## config.mk

```make
export PLATFORM = asap7
export DESIGN_NAME = btn_debounce_fsm_flat
export DESIGN_NICKNAME = d
export VERILOG_FILES = /design/src/rtl/btn_debounce_fsm_if.sv /design/src/rtl/btn_debounce_fsm.sv /design/src/flat_wrapper.sv
export SDC_FILE = /design/constraint.sdc
export NUM_CORES = 1
export LEC_CHECK = 0
export BUFFER_PORTS_ARGS = -buffer_cell BUFx2_ASAP7_75t_R
export CAP_MARGIN = 20
export CORE_MARGIN = 1
export CORE_UTILIZATION = 45
export CORNER = BC
export CTS_CLUSTER_DIAMETER = 8
export DETAILED_ROUTE_END_ITERATION = 6
export SYNTH_ARGS = -nofsm -noshare
export SYNTH_HDL_FRONTEND = slang
export SYNTH_SLANG_ARGS = --single-unit
export TNS_END_PERCENT = 50
```

## constraint.sdc

```tcl
# times in ps, capacitances in fF
create_clock -name clk_in -period 275 [get_ports clk_in]
set_clock_uncertainty 5 [all_clocks]
set_input_delay 68.75 -clock clk_in [delete_from_list [all_inputs] [get_ports clk_in]]
set_output_delay 68.75 -clock clk_in [all_outputs]
set_load 1 [all_outputs]
```

## src/rtl/btn_debounce_fsm_if.sv

```systemverilog
`default_nettype none
// ============================================================================
// Module      : btn_debounce_fsm_if
// Description : Tick/button inputs and debounced outputs of one button channel.
// Revision    : 1.0 - initial release
// ============================================================================
interface btn_debounce_fsm_if;
  logic tick;
  logic btn_raw;
  logic btn_level;
  logic press_pulse;
  logic release_pulse;
  logic long_pulse;

  modport master (
    output tick,
    output btn_raw,
    input  btn_level,
    input  press_pulse,
    input  release_pulse,
    input  long_pulse
  );

  modport slave (
    input  tick,
    input  btn_raw,
    output btn_level,
    output press_pulse,
    output release_pulse,
    output long_pulse
  );
endinterface
`default_nettype wire

```

## src/rtl/btn_debounce_fsm.sv

```systemverilog
`default_nettype none
// ============================================================================
// Module      : btn_debounce_fsm
// Description : Tick-enabled push-button debouncer with press, release and
//               one-shot long-press pulses. All outputs registered.
// Revision    : 1.0 - initial release
// ============================================================================
module btn_debounce_fsm #(
  parameter logic ACTIVE_LOW   = 1'b1,
  parameter int   STABLE_TICKS = 4,
  parameter int   LONG_TICKS   = 8
) (
  input  wire logic        clk_in,
  input  wire logic        rst_n,
  btn_debounce_fsm_if.slave bus
);

  localparam logic [7:0] c_STABLE = 8'(STABLE_TICKS);
  localparam logic [7:0] c_LONG   = 8'(LONG_TICKS);

  typedef enum logic [1:0] {
    ST_IDLE        = 2'd0,
    ST_PRESS_CHK   = 2'd1,
    ST_PRESSED     = 2'd2,
    ST_RELEASE_CHK = 2'd3
  } state_t;

  logic       r_sync1;
  logic       r_sync2;
  state_t     r_state;
  logic [7:0] r_stab_cnt;
  logic [7:0] r_hold_cnt;
  logic       r_level;
  logic       r_press;
  logic       r_release;
  logic       r_long;

  state_t     w_state_nxt;
  logic [7:0] w_stab_nxt;
  logic [7:0] w_hold_nxt;
  logic       w_level_nxt;
  logic       w_press_nxt;
  logic       w_release_nxt;
  logic       w_long_nxt;
  logic       w_p;

  // Normalised so that 1 always means "pressed", whatever the pin polarity.
  assign w_p = r_sync2 ^ ACTIVE_LOW;

  always_ff @(posedge clk_in or negedge rst_n) begin
    if (!rst_n) begin
      r_sync1    <= ACTIVE_LOW;
      r_sync2    <= ACTIVE_LOW;
      r_state    <= ST_IDLE;
      r_stab_cnt <= 8'd0;
      r_hold_cnt <= 8'd0;
      r_level    <= 1'b0;
      r_press    <= 1'b0;
      r_release  <= 1'b0;
      r_long     <= 1'b0;
    end else begin
      r_sync1    <= bus.btn_raw;
      r_sync2    <= r_sync1;
      r_state    <= w_state_nxt;
      r_stab_cnt <= w_stab_nxt;
      r_hold_cnt <= w_hold_nxt;
      r_level    <= w_level_nxt;
      r_press    <= w_press_nxt;
      r_release  <= w_release_nxt;
      r_long     <= w_long_nxt;
    end
  end

  always_comb begin
    w_state_nxt   = r_state;
    w_stab_nxt    = r_stab_cnt;
    w_hold_nxt    = r_hold_cnt;
    w_level_nxt   = r_level;
    w_press_nxt   = 1'b0;
    w_release_nxt = 1'b0;
    w_long_nxt    = 1'b0;

    if (bus.tick) begin
      case (r_state)
        ST_IDLE: begin
          if (w_p) begin
            w_state_nxt = ST_PRESS_CHK;
            w_stab_nxt  = 8'd1;
          end
        end
        ST_PRESS_CHK: begin
          if (!w_p) begin
            w_state_nxt = ST_IDLE;
            w_stab_nxt  = 8'd0;
          end else if ((r_stab_cnt + 8'd1) == c_STABLE) begin
            w_state_nxt = ST_PRESSED;
            w_level_nxt = 1'b1;
            w_press_nxt = 1'b1;
            w_hold_nxt  = 8'd0;
            w_stab_nxt  = 8'd0;
          end else begin
            w_stab_nxt  = r_stab_cnt + 8'd1;
          end
        end
        ST_PRESSED: begin
          if (!w_p) begin
            w_state_nxt = ST_RELEASE_CHK;
            w_stab_nxt  = 8'd1;
          end else if (r_hold_cnt < c_LONG) begin
            // Saturation at c_LONG makes the long pulse one-shot per press.
            w_hold_nxt = r_hold_cnt + 8'd1;
            w_long_nxt = ((r_hold_cnt + 8'd1) == c_LONG);
          end
        end
        ST_RELEASE_CHK: begin
          if (w_p) begin
            // Bounce back: hold timer neither restarts nor advances.
            w_state_nxt = ST_PRESSED;
            w_stab_nxt  = 8'd0;
          end else if ((r_stab_cnt + 8'd1) == c_STABLE) begin
            w_state_nxt   = ST_IDLE;
            w_level_nxt   = 1'b0;
            w_release_nxt = 1'b1;
            w_hold_nxt    = 8'd0;
            w_stab_nxt    = 8'd0;
          end else begin
            w_stab_nxt    = r_stab_cnt + 8'd1;
          end
        end
        default: begin
          w_state_nxt = ST_IDLE;
          w_stab_nxt  = 8'd0;
          w_hold_nxt  = 8'd0;
          w_level_nxt = 1'b0;
        end
      endcase
    end
  end

  assign bus.btn_level     = r_level;
  assign bus.press_pulse   = r_press;
  assign bus.release_pulse = r_release;
  assign bus.long_pulse    = r_long;

endmodule
`default_nettype wire

```

## src/flat_wrapper.sv

```systemverilog
// flat-port wrapper written by rule: the top's interface ports become plain ports
module btn_debounce_fsm_flat 
#(
  parameter logic ACTIVE_LOW   = 1'b1,
  parameter int   STABLE_TICKS = 4,
  parameter int   LONG_TICKS   = 8
)
  (clk_in, rst_n, bus_tick, bus_btn_raw, bus_btn_level, bus_press_pulse, bus_release_pulse, bus_long_pulse);
  btn_debounce_fsm_if bus_i ();
  input  wire logic clk_in;
  input  wire logic rst_n;
  input wire logic [$bits(bus_i.tick)-1:0] bus_tick;
  input wire logic [$bits(bus_i.btn_raw)-1:0] bus_btn_raw;
  output wire logic [$bits(bus_i.btn_level)-1:0] bus_btn_level;
  output wire logic [$bits(bus_i.press_pulse)-1:0] bus_press_pulse;
  output wire logic [$bits(bus_i.release_pulse)-1:0] bus_release_pulse;
  output wire logic [$bits(bus_i.long_pulse)-1:0] bus_long_pulse;
  assign bus_i.tick = bus_tick;
  assign bus_i.btn_raw = bus_btn_raw;
  assign bus_btn_level = bus_i.btn_level;
  assign bus_press_pulse = bus_i.press_pulse;
  assign bus_release_pulse = bus_i.release_pulse;
  assign bus_long_pulse = bus_i.long_pulse;
  btn_debounce_fsm #(.ACTIVE_LOW(ACTIVE_LOW), .STABLE_TICKS(STABLE_TICKS), .LONG_TICKS(LONG_TICKS)) u_core (.clk_in(clk_in), .rst_n(rst_n), .bus(bus_i));
endmodule
```

==> results of run 1 <==
[cells in the mapped netlist, types with 3 or more instances]
master,count,area (µm²)
DFFASRHQNx1_ASAP7_75t_R,24,9.10
INVx1_ASAP7_75t_R,14,0.612
AO21x1_ASAP7_75t_R,13,1.14
OAI21x1_ASAP7_75t_R,9,1.05
NOR2x1_ASAP7_75t_R,8,0.700
AND2x2_ASAP7_75t_R,7,0.612
NAND2x1_ASAP7_75t_R,5,0.437
OA21x2_ASAP7_75t_R,5,0.510
OR4x1_ASAP7_75t_R,5,0.510
AND4x1_ASAP7_75t_R,4,0.408
AOI21x1_ASAP7_75t_R,4,0.467
BUFx6f_ASAP7_75t_R,4,0.583
OR3x1_ASAP7_75t_R,4,0.350
AND3x1_ASAP7_75t_R,3,0.262
OR2x2_ASAP7_75t_R,3,0.262
[per-stage QoR]
stage	instances	worst slack, ps	hold WS [ps]
floorplan	156	77.6	25.8
global placement	205	69.7	26.0
detailed placement	205	66.9	26.4
CTS	209	69.6	21.9
global route	209	62.4	19.8
finish	209	69.5	22.2
[cells by family (layout without fill, tap and decap cells)]
logic type / Yosys count / after routing
DFF: 24 / 24
other: 1 / 24
and+or+nand+nor: 46 / 46
buffers and inverters: 21 / 26
AOI/OAI and AO/OA: 40 / 40
xor gates and xnor gates: 1 / 1
[path summary, 6_finish.rpt]
| path | to | depth (start not counted) | from | slack (ps) |
|---|---|---|---|---|
| max | u_core.r_hold_cnt[1] | 4 | u_core.r_state[1] | 70 |
| max reg2reg | u_core.r_hold_cnt[1] | 4 | u_core.r_state[1] | 70 |
| min | u_core.r_sync1 | 1 | bus_btn_raw | 22 |
| min in group asynchronous | u_core.bus.press_pulse | 1 | rst_n | 33 |
| min reg2reg | u_core.r_sync2 | 1 | u_core.r_sync1 | 27 |
| max in group asynchronous | u_core.r_sync1 | 1 | rst_n | 191 |
[sequential cells by signal, summed over array words and instances (netlist names)]
register / count
u_core.r_hold_cnt: 8
u_core.r_stab_cnt: 8
u_core.r_state: 2
u_core.bus.btn_level: 1
u_core.bus.long_pulse: 1
u_core.bus.press_pulse: 1
u_core.bus.release_pulse: 1
u_core.r_sync1: 1
u_core.r_sync2: 1
[final cells by class]
cell class / instances / area (µm²)
fillers: 246 / 20.2
multi-input cells: 87 / 9.43
flip-flops and latches: 24 / 9.10
well taps: 48 / 1.40
tie cells: 24 / 1.05
inverters: 14 / 0.612
repair buffers: 8 / 0.598
clock buffers: 3 / 0.219
clock inverters: 1 / 0.0729
[metal layers]
layer	share of wire	wire length (µm)	vias up
M7	0	0	-
M6	0	0	0
M5	0.015	5	0
M4	0.060	20	7
M3	0.55	183	56
M2	0.37	122	744
M1	-	-	497
[power groups by stage]
stage	Clock (mW)	Sequential, mW	Combinational (mW)
5_1_grt	0.0636	0.225	0.248
2_1_floorplan	0	0.207	0.242
6_report	0.0597	0.221	0.235
3_3_place_gp	0	0.224	0.232
3_5_place_dp	0	0.225	0.235
4_1_cts	0.0610	0.221	0.236
[worst register-to-register path: cells and delay by family, from the launching register on]
| kind | cells | stage delay [ps] |
|---|---|---|
| flops | 1 | 68 |
| simple gates | 2 | 65 |
| buf+inv | 1 | 39 |
| compound gates | 1 | 17 |
==> flow_summary.rst, run 1 <==
.. list-table::
   :header-rows: 1

   * - Metric
     - Value
   * - Run status
     - completed
   * - Placed wire-length estimate after detailed placement
     - around 250 µm
   * - DIE HEIGHT
     - 8.67 µm
   * - Slowest stage cell, crit path
     - DFFASRHQNx1_ASAP7_75t_R
   * - Cell area power density
     - 23000 nW/µm²
   * - Detail Route Antenna Nets
     - 0
   * - XOR/XNOR share of the synthesized area
     - 0.00875
   * - Combinational share of power
     - 0.456
   * - Net switching power figure
     - between 200 and 250 µW
   * - Port Buffers
     - 7
   * - Via count of the routed design
     - 1304
   * - Most frequent cells in the layout
     - 24 x DFFASRHQNx1_ASAP7_75t_R, 24 x TIEHIx1_ASAP7_75t_R, 14 x INVx1_ASAP7_75t_R, 13 x AO21x1_ASAP7_75t_R, 10 x BUFx2_ASAP7_75t_R
   * - Core Util, Final
     - 0.527
   * - Required time worst endpoint
     - roughly 290 ps
   * - Final nets
     - 166
   * - Hold buffer count at CTS
     - 0
   * - Number of distinct library cells after synthesis
     - 32
   * - Stage delay of the slowest cell on the critical path
     - 68 ps
   * - GR Overflow Total
     - 0
   * - Int Pwr
     - 284 µW
   * - Share of flip-flops with an asynchronous set or reset
     - 1.00
   * - Final hold violations
     - 0
   * - Adder and majority gate portion of the synthesized area
     - 0
   * - Number of violations reported at the end of detailed-routing iteration 0
     - 43
   * - Buffers and inverters on the worst path
     - 1
   * - Area growth from synthesis to layout
     - 12.4%
   * - All-Layer GR Usage
     - 0.0588
   * - Final instance area
     - 22.5 µm²
   * - Proportion of synthesized chip area in sequential cells
     - 0.455
   * - Flip-flop and latch count after synthesis
     - 24
   * - Number of instances in the synthesized netlist
     - between 100 and 150
   * - Starting density of the core
     - 0.469
   * - Startpoint type of the worst setup path
     - register
   * - Main flop type after synthesis
     - DFFASRHQNx1_ASAP7_75t_R
   * - M3 Usage GRT
     - 0.129
   * - Clock Pin Slew Worst Setup and Hold Paths
     - 31 ps
   * - Post-route DRC violation count
     - 0
   * - Count of TritonRoute iterations in the first routing pass
     - 2
   * - Crit-path leading delay family
     - flip-flops
   * - Minimum clock period after layout
     - approximately 210 ps
   * - Buffer count from post-CTS setup fixing
     - 0
   * - Vias/cell
     - between 6 and 7
   * - Share of the synthesized area in compound gates (AO/OA/AOI/OAI)
     - 0.232
   * - IR Drop Worst-Case VDD
     - 0.00362 V
   * - Fraction of final layout cells with drive strength greater than 1
     - 0.217
   * - Number of H-tree levels
     - 1
   * - M2 Usage GRT
     - 0.125
   * - Global-route wire length before repair
     - 580 µm
   * - Leakage power of the design
     - 9.66 nW
   * - Placed cell area
     - about 22 µm²
   * - Share of total power in sequential cells
     - 0.428
   * - Average footprint of a synthesized cell
     - 0.150 µm²
   * - Summed instance area of the synthesized netlist
     - 20.0 µm²
   * - Final period util
     - 0.747
   * - Maximum number of pins on one net before global-route repair
     - 25
   * - Final weighted congestion in routability-driven placement
     - a little under 0.5
   * - M4 usage in global routing
     - 0.0130
   * - Antenna cell count
     - 0
   * - Hold/Removal Path Class
     - in2reg
   * - Horiz. Die Dim
     - 8.67 µm
   * - Insertion delay of the later-clocked pin in the worst-skew pair
     - 37 ps
   * - Maximum clock frequency
     - 4.87 GHz
   * - Vias in the first global route
     - 1245
   * - Worst relative slew slack
     - 0.743
   * - Fraction of the mapped netlist area in simple logic gates
     - 0.231
   * - Most Used Layer, Global Route
     - M3
   * - Drt total wl
     - 331 µm
   * - Largest family of logic cells by synthesized area
     - compound AO/OA/AOI/OAI gates
   * - Clk Tree Root Cell
     - BUFx2_ASAP7_75t_R
   * - Post-cts resize count
     - 0
   * - WP data arrival
     - 225 ps
   * - Critical-path maximum fanout
     - 9
   * - Cts bufs inserted
     - 3
   * - Area of the core region
     - 42.7 µm²
   * - Critical path, cell by cell
     - INVx1 > AND4x1 > AND5x1 > AO221x2
   * - Wire per inst
     - around 1.6 µm
   * - Maximum capacitance violations
     - 0
   * - Cell Rows
     - 24
   * - Clock network power share
     - 0.116
   * - Ys Warns
     - 1
   * - Worst-Margin Slew
     - 82.3 ps
   * - Number of max-slew violations in the final report
     - 0
   * - Total I/O pin count
     - 8
   * - Fraction of power spent switching nets
     - 0.449
   * - TritonCTS clock tree
     - built
   * - Kind of critical path
     - reg2reg
   * - Final total power
     - 516 µW
   * - Total number of clock tree sinks
     - 24
   * - Count of endpoints failing setup in the final report
     - 0
   * - Overall die area
     - 75.1 µm²
   * - Crit path capture type
     - register
   * - Setup_tns
     - 0 ps
   * - CTS max path bufs
     - 2
   * - Unrepaired setup endpoints after global routing
     - no
No activity file was read; power rests on OpenSTA's default activity.
==> inputs of run 2 (changes only) <==
- ABC_AREA: not set -> 1
- clock period: 275 -> 205 ps (I/O delays scaled with it)
==> run 2 against run 1 <==
Effect of this change:
- maximum frequency grew 2.3%
- worst setup slack lost 65 ps
- via count grew 11%
- critical path depth grew 4
- critical endpoint is now u_core.r_stab_cnt[2]
- largest cell class unchanged
- highest routed layer unchanged
==> flow_summary.rst, run 2 <==
.. list-table::
   :header-rows: 1

   * - Metric
     - Value
   * - Hold/Removal Path Class
     - in2reg (unchanged)
   * - Critical-path maximum fanout
     - 6 (was 9)
   * - Insertion delay of the later-clocked pin in the worst-skew pair
     - 36 ps (was 37 ps)
   * - Total number of clock tree sinks
     - 24 (unchanged)
   * - Clock Pin Slew Worst Setup and Hold Paths
     - 31 ps (about the same)
   * - Final weighted congestion in routability-driven placement
     - 0.507 (was 0.482)
   * - Average footprint of a synthesized cell
     - 0.137 µm² (was 0.150 µm²)
   * - Proportion of synthesized chip area in sequential cells
     - 0.419 (was 0.455)
   * - Crit path capture type
     - register (unchanged)
   * - Number of fillers in the final layout
     - 240 (was 246)
   * - Critical path, cell by cell
     - BUFx3 > NOR2x1 > NOR2x1 > NOR2x1 > NOR2x2 > BUFx3 > OA21x2 > AOI211x1 (was INVx1 > AND4x1 > AND5x1 > AO221x2)
   * - Maximum clock frequency
     - 4.98 GHz (was 4.87 GHz)
   * - Number of distinct library cells after synthesis
     - 25 (was 32)
   * - Via count of the routed design
     - 1445 (was 1304)
   * - Clock network power share
     - 0.108 (was 0.116)
   * - Net switching power figure
     - 323 µW (was 232 µW)
   * - Worst-Margin Slew
     - 80.9 ps (was 82.3 ps)
   * - Share of total power in sequential cells
     - 0.374 (was 0.428)
   * - Worst-case setup margin in the final layout
     - 4.05 ps (was 69.5 ps)
   * - Clk Tree Root Cell
     - BUFx2_ASAP7_75t_R (unchanged)
   * - Port Buffers
     - 7 (unchanged)
   * - Placed wire-length estimate after detailed placement
     - 286 µm (was 248 µm)
   * - Cell Rows
     - 25 (was 24)
   * - Final period util
     - 0.980 (was 0.747)
   * - Antenna cell count
     - 0 (unchanged)
   * - Leakage power of the design
     - 13.3 nW (was 9.66 nW)
   * - Main flop type after synthesis
     - DFFASRHQNx1_ASAP7_75t_R (unchanged)
   * - IR Drop Worst-Case VDD
     - 0.00473 V (was 0.00362 V)
   * - Required time worst endpoint
     - 223 ps (was 295 ps)
   * - Drt total wl
     - 351 µm (was 331 µm)
   * - Leading cell type in the layout, fill and taps excluded
     - INVx1_ASAP7_75t_R
   * - Top post-synthesis cells by count
     - 28 x INVx1_ASAP7_75t_R, 24 x DFFASRHQNx1_ASAP7_75t_R, 20 x NAND2x1_ASAP7_75t_R, 20 x NOR2x1_ASAP7_75t_R, 10 x OAI21x1_ASAP7_75t_R (was 24 x DFFASRHQNx1_ASAP7_75t_R, 14 x INVx1_ASAP7_75t_R, 13 x AO21x1_ASAP7_75t_R, 9 x OAI21x1_ASAP7_75t_R, 8 x NOR2x1_ASAP7_75t_R)
   * - R2R setup slack
     - 4 ps (was 70 ps)
   * - Fraction of final layout cells with drive strength greater than 1
     - 0.268 (was 0.217)
   * - Detail Route Antenna Nets
     - 0 (unchanged)
   * - Minimum clock period after layout
     - 201 ps (was 205 ps)
   * - Startpoint type of the worst setup path
     - register (unchanged)
   * - Ranking of synthesized cells by area
     - DFFASRHQNx1_ASAP7_75t_R 42%, NAND2x1_ASAP7_75t_R 8.1%, NOR2x1_ASAP7_75t_R 8.1% (was DFFASRHQNx1_ASAP7_75t_R 45%, AO21x1_ASAP7_75t_R 5.7%, OAI21x1_ASAP7_75t_R 5.2%)
   * - Int Pwr
     - 403 µW (was 284 µW)
   * - Area growth from synthesis to layout
     - 23.5% (was 12.4%)
   * - Starting density of the core
     - 0.465 (was 0.469)
   * - Combinational share of power
     - 0.518 (was 0.456)
   * - Run status
     - completed (unchanged)
   * - Largest registers in the final layout
     - u_core.r_hold_cnt: 8 flops, u_core.r_stab_cnt: 8 flops, u_core.r_state: 2 flops (unchanged)
   * - Hold Crit Depth
     - 1 (unchanged)
   * - Final hold violations
     - 0 (unchanged)
   * - Cts bufs inserted
     - 3 (unchanged)
   * - Pre-CTS setup slack
     - 2.24 ps (was 66.9 ps)
   * - Total I/O pin count
     - 8 (unchanged)
   * - Area of the core region
     - 46.7 µm² (was 42.7 µm²)
   * - Final nets
     - 218 (was 166)
   * - Number of violations reported at the end of detailed-routing iteration 0
     - 10 (was 43)
   * - CTS max path bufs
     - 2 (unchanged)
   * - Wire per inst
     - 1.33 µm (was 1.58 µm)
   * - Flip-flop and latch count after synthesis
     - 24 (unchanged)
   * - Endpoint of the worst hold-timing path
     - u_core.r_sync1 (unchanged)
   * - Share of flip-flops with an asynchronous set or reset
     - 1.00 (unchanged)
   * - Kind of critical path
     - reg2reg (unchanged)
   * - Number of instances in the synthesized netlist
     - 158 (was 133)
   * - Worst relative slew slack
     - 0.747 (was 0.743)
   * - GR Overflow Total
     - 0 (unchanged)
   * - Cell occurring most often along the worst timing path
     - NOR2x1_ASAP7_75t_R
   * - Maximum capacitance violations
     - 0 (unchanged)
   * - Count of TritonRoute iterations in the first routing pass
     - 2 (unchanged)
   * - Proportion of netlist area held by the largest area contributor
     - 0.419 (was 0.455)
   * - Worst hold slack across all endpoints
     - 4.90 ps (was 22.2 ps)
   * - Post-route DRC violation count
     - 0 (unchanged)
   * - Slowest stage cell, crit path
     - DFFASRHQNx1_ASAP7_75t_R (unchanged)
   * - R2r endpoint
     - u_core.r_stab_cnt[2] (was u_core.r_hold_cnt[1])
   * - All-Layer GR Usage
     - 0.0594 (was 0.0588)
   * - Vias in the first global route
     - 1321 (was 1245)
   * - Cell area power density
     - 27100 nW/µm² (was 23000 nW/µm²)
   * - Summed instance area of the synthesized netlist
     - 21.7 µm² (was 20.0 µm²)
   * - Most frequent cells in the layout
     - 28 x INVx1_ASAP7_75t_R, 24 x DFFASRHQNx1_ASAP7_75t_R, 24 x TIEHIx1_ASAP7_75t_R, 21 x BUFx3_ASAP7_75t_R (was 24 x DFFASRHQNx1_ASAP7_75t_R, 24 x TIEHIx1_ASAP7_75t_R, 14 x INVx1_ASAP7_75t_R, 13 x AO21x1_ASAP7_75t_R, 10 x BUFx2_ASAP7_75t_R)
   * - Overall die area
     - 80.0 µm² (was 75.1 µm²)
   * - Number of H-tree levels
     - 1 (unchanged)
   * - Global-route wire length before repair
     - 600 µm (was 580 µm)
   * - Fraction of power spent switching nets
     - 0.445 (was 0.449)
   * - R2R cell count
     - 8 (was 4)
   * - Source of the worst hold timing path
     - bus_btn_raw (unchanged)
   * - Most used standard cell by instance count after synthesis
     - INVx1_ASAP7_75t_R (was DFFASRHQNx1_ASAP7_75t_R)
   * - TritonCTS clock tree
     - built (unchanged)
   * - Post-cts resize count
     - 0 (unchanged)
   * - Horiz. Die Dim
     - 8.95 µm (was 8.67 µm)
   * - Largest area contributor in the synthesized netlist
     - DFFASRHQNx1_ASAP7_75t_R (unchanged)
   * - DIE HEIGHT
     - 8.95 µm (was 8.67 µm)
   * - Number of max-slew violations in the final report
     - 0 (unchanged)
   * - Vias/cell
     - 5.49 (was 6.24)
   * - WP data arrival
     - 219 ps (was 225 ps)
   * - Ys Warns
     - 1 (unchanged)
   * - Count of endpoints failing setup in the final report
     - 0 (unchanged)
   * - Unrepaired setup endpoints after global routing
     - yes (was no)
   * - Launch instance of the worst register-to-register path
     - u_core.r_state[1] (unchanged)
   * - Maximum number of pins on one net before global-route repair
     - 25 (unchanged)
   * - Stage delay of the slowest cell on the critical path
     - 59 ps (was 68 ps)
run 2: cell count changes in the layout (fill, tap and decap cells not counted), moves of 4 or more:
| cell | delta |
|---|---|
| AOI21x1_ASAP7_75t_R | +4 |
| NOR2x2_ASAP7_75t_R | +4 |
| BUFx3_ASAP7_75t_R | +20 |
| INVx1_ASAP7_75t_R | +14 |
| NOR2x1_ASAP7_75t_R | +12 |
| NAND2x2_ASAP7_75t_R | +7 |
| NAND2x1_ASAP7_75t_R | +15 |
| AO21x1_ASAP7_75t_R | -9 |
| AND4x1_ASAP7_75t_R | -4 |
| AO32x1_ASAP7_75t_R | +4 |
run 2: how the worst max path moves through the flow:
stage                       from                    to  slack (ps)  cells past startpoint
4_1_cts        u_core.r_state[1]  u_core.bus.btn_level        -0.5                      8
2_1_floorplan  u_core.r_state[0]  u_core.r_hold_cnt[0]           1                      8
3_5_place_dp   u_core.r_state[0]  u_core.r_hold_cnt[0]           2                      9
6_report       u_core.r_state[1]  u_core.r_stab_cnt[2]           4                      8
5_1_grt        u_core.r_state[0]  u_core.r_hold_cnt[6]          -1                      9
3_3_place_gp   u_core.r_state[0]  u_core.r_hold_cnt[0]           5                      9
run 2: kinds of logic after synthesis:
| logic type | count (synthesis) | share of synthesized area |
|---|---|---|
| simple gates | 68 | 0.328 |
| compound gates | 33 | 0.177 |
| buf+inv | 32 | 0.0745 |
| flops | 24 | 0.419 |
| other cells | 1 | 0.00201 |
run 2: critical path: cells and delay by family, from the launching register on:
kind,cells,cell delay (ps)
AO/OA/AOI/OAI,2,26
buffers and inverters,2,40
flip-flops,1,59
AND/OR/NAND/NOR,4,56
run 2: per-layer routing:
metal	GRT usage	routed length (µm)	vias up
M7	0	0	-
M6	0	0	0
M5	0.0165	5	0
M4	0.0157	25	6
M3	0.118	178	58
M2	0.139	141	797
M1	-	-	584
run 2: per-stage QoR:
stage                util  setup TNS [ps]  cells  power, mW  instance area (µm²)
floorplan               -               0    181      0.548                 22.7
global placement    0.552               0    251      0.621                 25.8
detailed placement  0.552               0    251      0.625                 25.8
CTS                 0.560          -0.458    256      0.709                 26.1
global route        0.575           -5.33    263      0.756                 26.8
finish              0.575               0    263      0.727                 26.8
run 2: area by class of cell:
class                   instances  area [µm²]  share of cell area
clock buffers                   3       0.219             0.00816
flip-flops and latches         24        9.10               0.339
multi-input cells             101        10.9               0.408
clock inverters                 1      0.0729             0.00272
repair buffers                 29        2.49              0.0930
inverters                      31        1.47              0.0549
well taps                      50        1.46              0.0544
tie cells                      24        1.05              0.0392
run 2: timing repair:
action | CTS | global route
hold buffers | 0 | 0
hold endpoints to repair | 0 | 0
cloned | 0 | 0
endpoints found under the setup margin | 7 | 13
setup buffers | 1 | 7
pin swaps | 3 | 2
run 2: power by group through the flow:
stage	clock, mW	combinational (mW)	sequential, mW
after detailed placement	0	0.347	0.278
after global placement	0	0.345	0.276
after global routing	0.0857	0.395	0.275
final	0.0783	0.376	0.272
after CTS	0.0809	0.355	0.273
after floorplan	0	0.267	0.281
==> inputs of run 3 (changes only) <==
- ABC_AREA: 1 -> 0
- HOLD_SLACK_MARGIN: not set -> 10.0
==> run 3 against run 2 <==
Effect of this change:
- die area fell by 6.1%
- combinational power decreased by 9.3%
- critical path depth fell by 4
- largest power group unchanged
- count of clock-buffer cells in the layout unchanged
- wire length is 8.5% lower
- flip-flop and latch count is the same
- utilization decreased by 3.6 points
- maximum frequency up 4.3%
- critical path type unchanged
- final area fell by 14%
- clock power up 2%
- largest cell class unchanged
==> flow_summary.rst, run 3 (synthesized netlist as in run 1, its figures left out) <==
.. list-table::
   :header-rows: 1

   * - Metric
     - Value
   * - WP data arrival
     - 213 ps (was 219 ps)
   * - Clock Pin Slew Worst Setup and Hold Paths
     - 31 ps (about the same)
   * - Run status
     - completed (unchanged)
   * - Kind of critical path
     - reg2reg (unchanged)
   * - Wire per inst
     - 1.49 µm (was 1.33 µm)
   * - Unrepaired setup endpoints after global routing
     - no (was yes)
   * - Placed wire-length estimate after detailed placement
     - 244 µm (was 286 µm)
   * - Worst-Margin Slew
     - 81.5 ps (was 80.9 ps)
   * - Buffer count from post-CTS setup fixing
     - 0 (was 1)
   * - R2R setup slack
     - 12 ps (was 4 ps)
   * - End point of the critical path
     - u_core.r_hold_cnt[2] (was u_core.r_stab_cnt[2])
   * - Clock network power share
     - 0.112 (was 0.108)
   * - IR Drop Worst-Case VDD
     - 0.00538 V (was 0.00473 V)
   * - Total I/O pin count
     - 8 (unchanged)
   * - Largest registers in the final layout
     - u_core.r_hold_cnt: 8 flops, u_core.r_stab_cnt: 8 flops, u_core.r_state: 2 flops (unchanged)
   * - Number of H-tree levels
     - 1 (unchanged)
   * - M2 Usage GRT
     - 0.122 (was 0.139)
   * - Cell area power density
     - 30800 nW/µm² (was 27100 nW/µm²)
   * - Vias in the first global route
     - 1207 (was 1321)
   * - Most Used Layer, Global Route
     - M3 (was M2)
   * - Source of the critical timing path
     - u_core.r_sync2 (was u_core.r_state[1])
   * - All-Layer GR Usage
     - 0.0565 (was 0.0594)
   * - Antenna cell count
     - 0 (unchanged)
   * - R2R cell count
     - 4 (was 8)
   * - CTS max path bufs
     - 2 (unchanged)
   * - Int Pwr
     - 397 µW (was 403 µW)
   * - Detail Route Antenna Nets
     - 0 (unchanged)
   * - Final hold violations
     - 0 (unchanged)
   * - Port Buffers
     - 7 (unchanged)
   * - Critical-path maximum fanout
     - 8 (was 6)
   * - Number of violations reported at the end of detailed-routing iteration 0
     - 17 (was 10)
   * - Maximum capacitance violations
     - 0 (unchanged)
   * - Fraction of final layout cells with drive strength greater than 1
     - 0.246 (was 0.268)
   * - Worst relative slew slack
     - 0.745 (was 0.747)
   * - Leakage power of the design
     - 10.1 nW (was 13.3 nW)
   * - Required time worst endpoint
     - 225 ps (was 223 ps)
   * - Final period util
     - 0.940 (was 0.980)
   * - Drt total wl
     - 321 µm (was 351 µm)
   * - Crit path capture type
     - register (unchanged)
   * - Starting density of the core
     - 0.469 (was 0.465)
   * - Insertion delay of the later-clocked pin in the worst-skew pair
     - 37 ps (was 36 ps)
   * - Count of endpoints failing setup in the final report
     - 0 (unchanged)
   * - Core Util, Final
     - 0.539 (was 0.575)
   * - Pre-CTS setup slack
     - 17.3 ps (was 2.24 ps)
   * - Area growth from synthesis to layout
     - 14.9% (was 23.5%)
   * - Fraction of power spent switching nets
     - 0.439 (was 0.445)
   * - Worst hold slack across all endpoints
     - 16.1 ps (was 4.90 ps)
   * - Hold/Removal Path Class
     - in2async (was in2reg)
   * - TritonCTS clock tree
     - built (unchanged)
   * - Share of total power in sequential cells
     - 0.406 (was 0.374)
   * - Clk Tree Root Cell
     - BUFx2_ASAP7_75t_R (unchanged)
   * - Horiz. Die Dim
     - 8.67 µm (was 8.95 µm)
   * - Global-route wire length before repair
     - 557 µm (was 600 µm)
   * - Maximum number of pins on one net before global-route repair
     - 25 (unchanged)
   * - Final weighted congestion in routability-driven placement
     - 0.480 (was 0.507)
   * - Final nets
     - 172 (was 218)
   * - Net switching power figure
     - 311 µW (was 323 µW)
   * - M4 usage in global routing
     - 0.0119 (was 0.0157)
   * - Post-route DRC violation count
     - 0 (unchanged)
   * - Hold buffer count at CTS
     - 1 (was 0)
   * - Final instance count without filler cells
     - 215 (was 263)
   * - Overall die area
     - 75.1 µm² (was 80.0 µm²)
   * - Final total power
     - 709 µW (was 727 µW)
   * - DIE HEIGHT
     - 8.67 µm (was 8.95 µm)
   * - Most frequent cells in the layout
     - 24 x DFFASRHQNx1_ASAP7_75t_R, 24 x TIEHIx1_ASAP7_75t_R, 14 x INVx1_ASAP7_75t_R, 13 x AO21x1_ASAP7_75t_R, 11 x BUFx2_ASAP7_75t_R (was 28 x INVx1_ASAP7_75t_R, 24 x DFFASRHQNx1_ASAP7_75t_R, 24 x TIEHIx1_ASAP7_75t_R, 21 x BUFx3_ASAP7_75t_R)
   * - Count of TritonRoute iterations in the first routing pass
     - 2 (unchanged)
   * - Via count of the routed design
     - 1275 (was 1445)
   * - Cell Rows
     - 24 (was 25)
   * - Combinational share of power
     - 0.482 (was 0.518)
   * - Placed cell area
     - 22.6 µm² (was 25.8 µm²)
   * - Launch instance of the worst register-to-register path
     - u_core.r_sync2 (was u_core.r_state[1])
   * - Minimum clock period after layout
     - 193 ps (was 201 ps)
   * - Final instance area
     - 23.0 µm² (was 26.8 µm²)
   * - Total number of clock tree sinks
     - 24 (unchanged)
   * - Area of the core region
     - 42.7 µm² (was 46.7 µm²)
   * - Worst-case setup margin in the final layout
     - 12.3 ps (was 4.05 ps)
   * - Startpoint type of the worst setup path
     - register (unchanged)
   * - R2r endpoint
     - u_core.r_hold_cnt[2] (was u_core.r_stab_cnt[2])
   * - Vias/cell
     - 5.93 (was 5.49)
   * - Dpl cells
     - 210 (was 251)
   * - Number of max-slew violations in the final report
     - 0 (unchanged)
   * - Post-cts resize count
     - 0 (unchanged)
   * - GR Overflow Total
     - 0 (unchanged)
   * - M3 Usage GRT
     - 0.123 (was 0.118)
   * - Cts bufs inserted
     - 3 (unchanged)
   * - Maximum clock frequency
     - 5.19 GHz (was 4.98 GHz)
   * - Setup_tns
     - 0 ps (unchanged)
## run 3: layout make-up
type,instances,area [µm²]
inverter,14,0.612
sequential,24,9.10
multi-input combinational,87,9.43
clock buffer,3,0.219
clock inverter,1,0.0729
tap,48,1.40
timing repair buffer,14,1.11
tie,24,1.05
fill,233,19.7
## run 3: critical path, stage by stage, from the launching register on
cell	delay [ps]
DFFASRHQNx1_ASAP7_75t_R	64
XOR2x1_ASAP7_75t_R	33
NOR2x1_ASAP7_75t_R	32
OA211x2_ASAP7_75t_R	28
AO211x2_ASAP7_75t_R	17
## run 3: how the worst min path moves through the flow
stage,endpoint,slack [ps],depth (start not counted)
after floorplan,u_core.r_sync1,20,0
after global placement,u_core.r_sync2,27,1
after detailed placement,u_core.r_sync2,27,1
after CTS,u_core.bus.press_pulse,16,1
after global routing,u_core.bus.press_pulse,15,1
final,u_core.bus.press_pulse,16,1
## run 3: layer usage
layer	part of all wire	routed length, µm
M2	0.39	125
M6	0	0
M3	0.55	176
M5	0.012	4
M7	0	0
M4	0.047	15
## run 3: power by group through the flow
stage | clock network (mW) | logic (mW) | registers [mW]
4_1_cts | 0.0815 | 0.342 | 0.288
3_5_place_dp | 0 | 0.341 | 0.293
6_report | 0.0798 | 0.341 | 0.288
3_3_place_gp | 0 | 0.339 | 0.293
2_1_floorplan | 0 | 0.324 | 0.278
5_1_grt | 0.0846 | 0.359 | 0.294
